--- config.mk ---
export PLATFORM = ihp-sg13g2
export DESIGN_NAME = score_keeper
export DESIGN_NICKNAME = d
export VERILOG_FILES = /design/src/rtl/score_keeper.sv
export SDC_FILE = /design/constraint.sdc
export NUM_CORES = 1
export LEC_CHECK = 0
export ABC_AREA = 1
export BUFFER_PORTS_ARGS = -buffer_cell sg13g2_buf_4
export CAP_MARGIN = 20
export CORE_MARGIN = 24
export CORE_UTILIZATION = 40
export CTS_CLUSTER_SIZE = 8
export DETAILED_ROUTE_END_ITERATION = 16
export GPL_TIMING_DRIVEN = 0
export PLACE_DENSITY = 0.56
export SLEW_MARGIN = 0
export SYNTH_ARGS = -nofsm -noshare
export SYNTH_HDL_FRONTEND = slang
export SYNTH_SLANG_ARGS = --single-unit
export TNS_END_PERCENT = 5
--- constraint.sdc ---
create_clock -name clk -period 3.25 [get_ports clk]
set_input_delay 0.1625 -clock clk [delete_from_list [all_inputs] [get_ports clk]]
set_output_delay 0.1625 -clock clk [all_outputs]
set_load 0.02 [all_outputs]
--- src/rtl/score_keeper.sv ---
`default_nettype none
// ============================================================================
//  Module   : score_keeper
//  Brief    : Credit bank for the slot machine. Charges the bet on the start
//             of a spin, classifies the four stopped reel digits and adds the
//             payout to a saturating 4-digit credit score.
//  Revision : 1.0 - initial release
// ============================================================================
module score_keeper #(
  parameter int unsigned START_SCORE  = 100,
  parameter int unsigned BET          = 10,
  parameter int unsigned MAX_SCORE    = 9999,
  parameter int unsigned PAY_PAIR     = 20,
  parameter int unsigned PAY_TWO_PAIR = 50,
  parameter int unsigned PAY_THREE    = 100,
  parameter int unsigned PAY_FOUR     = 500,
  parameter int unsigned PAY_JACKPOT  = 1000
) (
  input  logic        clk,
  input  logic        rst_n,
  input  logic        spinning,
  input  logic        to_score,
  input  logic        new_game,
  input  logic [3:0]  reel1,
  input  logic [3:0]  reel2,
  input  logic [3:0]  reel3,
  input  logic [3:0]  reel4,
  output logic [13:0] score,
  output logic        is_broke,
  output logic [13:0] last_win,
  output logic        win_valid,
  output logic        jackpot
);

  localparam logic [13:0] c_start_score  = 14'(START_SCORE);
  localparam logic [13:0] c_bet          = 14'(BET);
  localparam logic [14:0] c_max_score    = 15'(MAX_SCORE);
  localparam logic [13:0] c_pay_pair     = 14'(PAY_PAIR);
  localparam logic [13:0] c_pay_two_pair = 14'(PAY_TWO_PAIR);
  localparam logic [13:0] c_pay_three    = 14'(PAY_THREE);
  localparam logic [13:0] c_pay_four     = 14'(PAY_FOUR);
  localparam logic [13:0] c_pay_jackpot  = 14'(PAY_JACKPOT);

  typedef enum logic [1:0] {
    S_IDLE = 2'd0,
    S_SPIN = 2'd1,
    S_EVAL = 2'd2,
    S_PAY  = 2'd3
  } state_t;

  state_t      r_state;
  state_t      w_state_nxt;

  logic [2:0]  r_spin_sync;
  logic [2:0]  r_to_sync;
  logic        w_spin_rise;
  logic        w_to_rise;

  logic [3:0]  r_cap1;
  logic [3:0]  r_cap2;
  logic [3:0]  r_cap3;
  logic [3:0]  r_cap4;

  logic [13:0] r_score;
  logic [13:0] r_last_win;
  logic        r_win_valid;
  logic        r_jackpot;

  logic [2:0]  w_match_cnt;
  logic        w_is_jackpot;
  logic [13:0] w_payout;
  logic [14:0] w_sum;
  logic [13:0] w_new_score;

  // Two-flop synchronizers plus one edge-detect stage for the 2 Hz levels
  always_ff @(posedge clk or negedge rst_n) begin
    if (!rst_n) begin
      r_spin_sync <= 3'b000;
      r_to_sync   <= 3'b000;
    end else begin
      r_spin_sync <= {r_spin_sync[1:0], spinning};
      r_to_sync   <= {r_to_sync[1:0], to_score};
    end
  end

  assign w_spin_rise = r_spin_sync[1] & ~r_spin_sync[2];
  assign w_to_rise   = r_to_sync[1]   & ~r_to_sync[2];

  // Count equal digit pairs among the six reel pairings and map to a payout
  always_comb begin
    w_match_cnt  = {2'b00, (r_cap1 == r_cap2)} + {2'b00, (r_cap1 == r_cap3)}
                 + {2'b00, (r_cap1 == r_cap4)} + {2'b00, (r_cap2 == r_cap3)}
                 + {2'b00, (r_cap2 == r_cap4)} + {2'b00, (r_cap3 == r_cap4)};
    w_is_jackpot = 1'b0;
    w_payout     = 14'd0;
    case (w_match_cnt)
      3'd6: begin
        if (r_cap1 == 4'd7) begin
          w_is_jackpot = 1'b1;
          w_payout     = c_pay_jackpot;
        end else begin
          w_payout     = c_pay_four;
        end
      end
      3'd3:    w_payout = c_pay_three;
      3'd2:    w_payout = c_pay_two_pair;
      3'd1:    w_payout = c_pay_pair;
      default: w_payout = 14'd0;
    endcase
    // A 15-bit sum cannot wrap, so the ceiling compare is exact
    w_sum       = {1'b0, r_score} + {1'b0, w_payout};
    w_new_score = (w_sum > c_max_score) ? c_max_score[13:0] : w_sum[13:0];
  end

  // FSM state register
  always_ff @(posedge clk or negedge rst_n) begin
    if (!rst_n) begin
      r_state <= S_IDLE;
    end else begin
      r_state <= w_state_nxt;
    end
  end

  // FSM next-state: new_game overrides everything and discards pending work
  always_comb begin
    w_state_nxt = r_state;
    if (new_game) begin
      w_state_nxt = S_IDLE;
    end else begin
      case (r_state)
        S_IDLE: if (w_spin_rise && (r_score >= c_bet)) w_state_nxt = S_SPIN;
        S_SPIN: if (w_to_rise)                         w_state_nxt = S_EVAL;
        S_EVAL: w_state_nxt = S_PAY;
        S_PAY:  w_state_nxt = S_IDLE;
        default: w_state_nxt = S_IDLE;
      endcase
    end
  end

  // Bank datapath: bet charge, reel capture and payout; the payout is
  // registered on leaving EVAL so it is visible for exactly the PAY cycle
  always_ff @(posedge clk or negedge rst_n) begin
    if (!rst_n) begin
      r_score     <= c_start_score;
      r_last_win  <= 14'd0;
      r_win_valid <= 1'b0;
      r_jackpot   <= 1'b0;
      r_cap1      <= 4'd0;
      r_cap2      <= 4'd0;
      r_cap3      <= 4'd0;
      r_cap4      <= 4'd0;
    end else begin
      r_win_valid <= 1'b0;
      if (new_game) begin
        r_score    <= c_start_score;
        r_last_win <= 14'd0;
        r_jackpot  <= 1'b0;
      end else begin
        case (r_state)
          S_IDLE: begin
            if (w_spin_rise && (r_score >= c_bet)) begin
              r_score   <= r_score - c_bet;
              r_jackpot <= 1'b0;
            end
          end
          S_SPIN: begin
            if (w_to_rise) begin
              r_cap1 <= reel1;
              r_cap2 <= reel2;
              r_cap3 <= reel3;
              r_cap4 <= reel4;
            end
          end
          S_EVAL: begin
            r_score     <= w_new_score;
            r_last_win  <= w_payout;
            r_win_valid <= 1'b1;
            if (w_is_jackpot) r_jackpot <= 1'b1;
          end
          default: ;
        endcase
      end
    end
  end

  assign score     = r_score;
  assign is_broke  = (r_score < c_bet);
  assign last_win  = r_last_win;
  assign win_valid = r_win_valid;
  assign jackpot   = r_jackpot;

endmodule
`default_nettype wire

**Word level (Yosys, flattened, before mapping)**

Cells that the tools add are included.

- $add $sub $neg: 7
- Magnitude comparators: 3
- Equality and inequality tests: 17
- Muxes and demuxes: 20
- Bitwise logic cells: 5
- Reductions and logical operators: 8

Operators by type and width:

| kind | number |
|---|---|
| two-way mux 14 bit | 5 |
| one-hot mux 14 bit (4 select lines) | 1 |
| one-hot mux 14 bit (2 select lines) | 1 |
| equality test 4 bit | 6 |
| adder 14 x 14 -> 15 bit | 1 |
| > comparator 15 x 14 -> 1 bit, second input constant | 1 |
| >= comparator 14 x 4 -> 1 bit, second input constant | 1 |
| < comparator 14 x 4 -> 1 bit, second input constant | 1 |
| subtractor 14 x 4 -> 14 bit, second input constant | 1 |
| two-way mux 10 bit | 1 |
| adder 3 x 1 -> 3 bit | 3 |
| != test 3 bit, second input constant | 3 |
| one-hot mux 2 bit (4 select lines) | 1 |
| two-way mux 1 bit | 7 |
| equality test 3 x 2 -> 1 bit, second input constant | 2 |
| two-way mux 2 bit | 3 |
| AND reduction 3 bit | 2 |
| equality test 2 bit, second input constant | 2 |
| equality test 4 x 3 -> 1 bit, second input constant | 1 |
| AND reduction 2 bit | 2 |
| adder 2 x 1 -> 3 bit | 1 |
| equality test 3 x 1 -> 1 bit, second input constant | 1 |
| equality test 3 bit, second input constant | 1 |
| NOT 1 bit | 3 |
| 8 further kinds | 9 |

- Register bits: 54
- Input port bits: 21
- Output and inout port bits: 31
- Word-level logic and storage cells: 71

**Longest topological paths before layout**

- Depth after elaboration: 13
- Depth in mapped cells: 35

**Worst setup path after synthesis**

No wires, ideal clock.

- Kind: reg2reg
- From: register r_cap2[1]
- To: register r_score[6] (netlist: score[6])
- Arrival time: 2355 ps
- Required time: 3133 ps
- Path slack: 777 ps
- Stages on the path, launching flop included: 28
- Buffers on the path: 0
- Period minus slack after synthesis: 2473 ps
- Cells stage by stage: dfrbpq_1 -> xnor2_1 -> nand2_1 -> nor2_1 -> and2_1 -> inv_1 -> nand3_1 -> a21oi_2 -> nor2_2 -> inv_4 -> o21ai_1 -> nand2_2 -> nand2_2 -> xor2_1 -> nand2_1 -> nand3_1 -> nand3_1 -> nand2_2 -> nand2_2 -> nand2_2 -> nand3_1 -> o21ai_1 -> nand2_2 -> nand2_2 -> nand2_2 -> nand2_2 -> nand2_2 -> nand2_2

- Word-level cells in the longest chain between the ends: 13
- Elaborated cells on any way between the ends: 18

Ends and longest elaborated chain:

| item | RTL line | text |
|---|---|---|
| start: declaration | 60 | `logic [3:0] r_cap2;` |
| start signal: assignment | 169 | `r_cap2 <= reel2;` |
| equality test 4 bit | 91 | `w_match_cnt = {2'b00, (r_cap1 == r_cap2)} + {2'b00, (r_cap1 == r_cap3)}` |
| adder 1 x 1 -> 2 bit | 91 |  |
| adder 2 x 1 -> 3 bit | 92 | `+ {2'b00, (r_cap1 == r_cap4)} + {2'b00, (r_cap2 == r_cap3)}` |
| adder 3 x 1 -> 3 bit | 92 |  |
| adder 3 x 1 -> 3 bit * (2 in series) | 93 | `+ {2'b00, (r_cap2 == r_cap4)} + {2'b00, (r_cap3 == r_cap4)};` |
| equality test 3 x 1 -> 1 bit, or another cell as far along | 96 | `case (w_match_cnt)` |
| one-hot mux 14 bit (4 select lines) * | 96 |  |
| adder 14 x 14 -> 15 bit * | 111 | `w_sum = {1'b0, r_score} + {1'b0, w_payout};` |
| > comparator 15 x 14 -> 1 bit | 112 | `w_new_score = (w_sum > c_max_score) ? c_max_score[13:0] : w_sum[13:0];` |
| two-way mux 14 bit * | 112 |  |
| one-hot mux 14 bit (2 select lines) * | 159 | `case (r_state)` |
| two-way mux 14 bit * | 154 | `if (new_game) begin` |
| end signal: assignment | 155 | `r_score <= c_start_score;` |
| end signal: assignment | 162 | `r_score <= r_score - c_bet;` |
| end signal: assignment | 175 | `r_score <= w_new_score;` |
| end: declaration | 64 | `logic [13:0] r_score;` |

Every way passes the cells marked *; elsewhere a longest branch is shown, timed or not.
A chain may end at the register's enable or synchronous reset.

**Worst setup path after layout**

- From: register r_cap1[3]
- To: register r_score[6] (netlist: score[6])

- Word-level cells in the longest chain between the ends: 13
- Elaborated cells on any way between the ends: 20

Ends and longest elaborated chain:

| item | RTL line | text |
|---|---|---|
| start: declaration | 59 | `logic [3:0] r_cap1;` |
| start signal: assignment | 168 | `r_cap1 <= reel1;` |
| equality test 4 bit | 91 |  |
| adder 1 x 1 -> 2 bit | 91 |  |
| adder 2 x 1 -> 3 bit | 92 |  |
| adder 3 x 1 -> 3 bit | 92 |  |
| adder 3 x 1 -> 3 bit (2 in series) | 93 |  |
| equality test 3 x 1 -> 1 bit, or another cell as far along | 96 |  |
| one-hot mux 14 bit (4 select lines) * | 96 |  |
| adder 14 x 14 -> 15 bit * | 111 |  |
| > comparator 15 x 14 -> 1 bit | 112 |  |
| two-way mux 14 bit * | 112 |  |
| one-hot mux 14 bit (2 select lines) * | 159 |  |
| two-way mux 14 bit * | 154 |  |

Marks and branches as above.

==> impl_metrics.ini <==
[global_route]
grtUsagemetal4 = 0
use_metal2 = 0.144
largest_net_degree_at_the_start_of_global_routing = 9
first_global_vias = 2683
gr-usage-all-layers = 0.0586
busiest_layer = Metal2
first_pass_grt_wire_length_microns = 17500
gr-usage-metal3 = 0.0956
antenna_violations_before_repair = 0
grt.overflow.total = 0

[power_and_ir_drop]
peakVddDrop_v = 0.0130
post-layout-total-power_mw = 2.71
p_leak_nw = 452
power.density_cell_area_nw_per_um2 = 419

[cells_and_area]
final_non_filler_cell_total = 461
n_antenna_cell = 0
final_util = 0.491
post_route_cells_drive_above_1_share = 0.187
nets = 483
layout-area-overhead-vs-synth_pct = 18.8
postLayoutCellArea_sq_um = 6470

[drt]
dr_total_vias = 2629
wirelength_metal2_microns = 5840
metal4WireLength_microns = 200
post_route_ant_nets = 0
routed-wl-metal3_microns = 5050
firstDrtPassIters = 4
routedWlPerCell_microns = 24.1
drcViolationCount = 0
detailedRoute.firstIterationViolations = 116
wirelength_microns = 11100
drt-vias-per-instance = 5.70

[logic_synthesis]
synth_sequential_area_ratio = 0.423
postSynthCellCount = 381
synth_top_area_share = 0.423
synth_cell_types = 27
dominantRegCellSynth = sg13g2_dfrbpq_1
most_frequent_cell_after_synthesis = sg13g2_nand2_1
synth_top_cell_by_area = sg13g2_dfrbpq_1
ys_ff_latch = 47
synth_top_cells_by_count = sg13g2_nand2_1 (63), sg13g2_dfrbpq_1 (47), sg13g2_nor2_1 (47)
yosys_warnings = 1
syn-mean-instance-area_sq_um = 14.3
synthTopCellsByArea = sg13g2_dfrbpq_1 (42%), sg13g2_nand2_1 (8.4%), sg13g2_xnor2_1 (8.0%), sg13g2_nor2_1 (6.3%), sg13g2_mux2_1 (5.0%)
synthesized_cell_area_sq_um = 5440

[timing]
layout_worst_path_cycle_share = 0.910
hold_viol = 0
clock-skew-final_ns = 0.00858
drv_fanout = 0
grt_setup_unrepaired = no
max_freq_mhz = 338
postLayoutSetupSlackWorst_ns = 0.292
drv_slew = 0
finalSetupViolations = 0
worstMarginPinSlew_ns = 0.298
fin_tns_setup_ns = 0
max-slew-margin-rel = 0.881
period_minus_slack_ns = 2.96
whs_ns = 0.112

[status]
status = completed

[die]
chipHeight_microns = 165
initial_core_util = 0.413
core_area_sq_um = 13200
floorplan.tapcells = 0
io-pin-count = 52
floorplan.rows = 30
design.die.area_sq_um = 27100
fp.dieW_microns = 165

[setup_path]
cp-start-kind = register
criticalPathCategory = reg2reg
worst_path_fanout_max = 7
most_repeated_library_cell_on_the_critical_path = sg13g2_nand2_2
worst_stage_delay_on_the_critical_path_ns = 0.25
critical_path_arrival_ns = 3.07
critPathCaptureType = register
required_time_of_the_critical_path_ns = 3.37
slowest_stage = sg13g2_dfrbpq_1

[flow_run]
max_cap_violations = 0

[place]
post_dp_cell_area_sq_um = 6240
detailedPlace.worstSlack_ns = 0.180
post-place-cells = 445
place.detailed.hpwl_microns = 8830
gp_congestion = 0.478
port_buffers = 46

[clock_network]
numClockSinks = 47
cts_tree = done
worst_skew_pair.late_latency_ns = 0.23
ctsHtreeMaxLevel = 3
path_clk_slew_ns = 0.04
clock-root-buffer = sg13g2_buf_4
cts_buffers = 9
clock_tree.buffer_depth = 2

[min_path]
hold_path.class = in2reg
-- final timing paths --
check / from / slack (ns) / to / depth (start not counted)
min in group asynchronous: rst_n / 0.27 / score[3]$_DFFE_PN0P_ / 2
max: r_cap1[3]$_DFFE_PN0P_ / 0.29 / score[6]$_DFFE_PN1P_ / 30
max in group asynchronous: rst_n / 2.42 / r_cap1[3]$_DFFE_PN0P_ / 4
max reg2reg: r_cap1[3]$_DFFE_PN0P_ / 0.29 / score[6]$_DFFE_PN1P_ / 30
min: reel1[2] / 0.11 / r_cap1[2]$_DFFE_PN0P_ / 3
min reg2reg: r_spin_sync[0]$_DFF_PN0_ / 0.20 / r_spin_sync[1]$_DFF_PN0_ / 0
-- kinds of logic (layout without fill, tap and decap cells) --
logic type                after synthesis  after routing  synth area share
xor gates and xnor gates               43             43             0.115
buffers and inverters                  60            136            0.0720
muxes                                  15             15            0.0500
AOI/OAI and AO/OA                      46             46            0.0833
and+or+nand+nor                       169            169             0.255
DFF                                    47             47             0.423
other                                   1              5           0.00133
-- layout by cell type, fill, tap and decap left out --
cell type,count
sg13g2_a21oi_1,14
sg13g2_a21oi_2,1
sg13g2_a221oi_1,4
sg13g2_a22oi_1,5
sg13g2_and2_1,3
sg13g2_and3_1,1
sg13g2_buf_1,26
sg13g2_buf_2,1
sg13g2_buf_4,56
sg13g2_buf_8,3
sg13g2_dfrbpq_1,47
sg13g2_dlygate4sd3_1,2
sg13g2_inv_1,45
sg13g2_inv_2,2
sg13g2_inv_4,1
sg13g2_mux2_1,15
sg13g2_nand2_1,63
sg13g2_nand2_2,18
sg13g2_nand2b_1,6
sg13g2_nand3_1,15
sg13g2_nand3b_1,1
sg13g2_nand4_1,6
sg13g2_nor2_1,46
sg13g2_nor2_2,4
sg13g2_nor2b_1,1
sg13g2_nor3_1,5
sg13g2_o21ai_1,22
sg13g2_tielo,5
sg13g2_xnor2_1,30
sg13g2_xor2_1,13
-- critical path, delay by kind of cell (launching register included) --
kind	cells	cell delay, ns
flops	1	0.25
buf+inv	4	0.32
compound gates	3	0.38
simple gates	21	1.59
xor+xnor	2	0.29
-- state kept, by name (all words and copies together), names as in the netlist --
register     cells
score           14
last_win         7
r_cap1           4
r_cap2           4
r_cap3           4
r_cap4           4
r_spin_sync      3
r_to_sync        3
r_state          2
jackpot          1
win_valid        1
-- metal layers --
layer | vias up | part of all wire
Metal1 | 1407 | -
Metal2 | 1179 | 0.53
Metal3 | 41 | 0.45
Metal4 | 2 | 0.018
Metal5 | - | 0.00063
-- final cells by class --
cell class	instances	area (sq um)
clock inverters	1	5.44
fillers	798	6710
clock buffers	9	131
plain buffers	13	127
flip-flops and latches	47	2300
multi-input cells	273	2740
inverters	47	265
tie cells	5	36.3
repair buffers	66	856
-- timing repair --
item | 4_1_cts | 5_1_grt
resized for setup | 0 | 4
hold buffers | 2 | 0
setup endpoints to repair | 0 | 10
endpoints found under the hold margin | 2 | 0
setup buffers | 0 | 4
-- where the power goes --
group / total (mW) / internal (mW) / switching, mW
registers: 1.17 / 1.02 / 0.144
clock network: 0.229 / 0.103 / 0.126
logic: 1.31 / 0.594 / 0.717
total: 2.71 / 1.72 / 0.987
(Power assumes the default switching activity.)
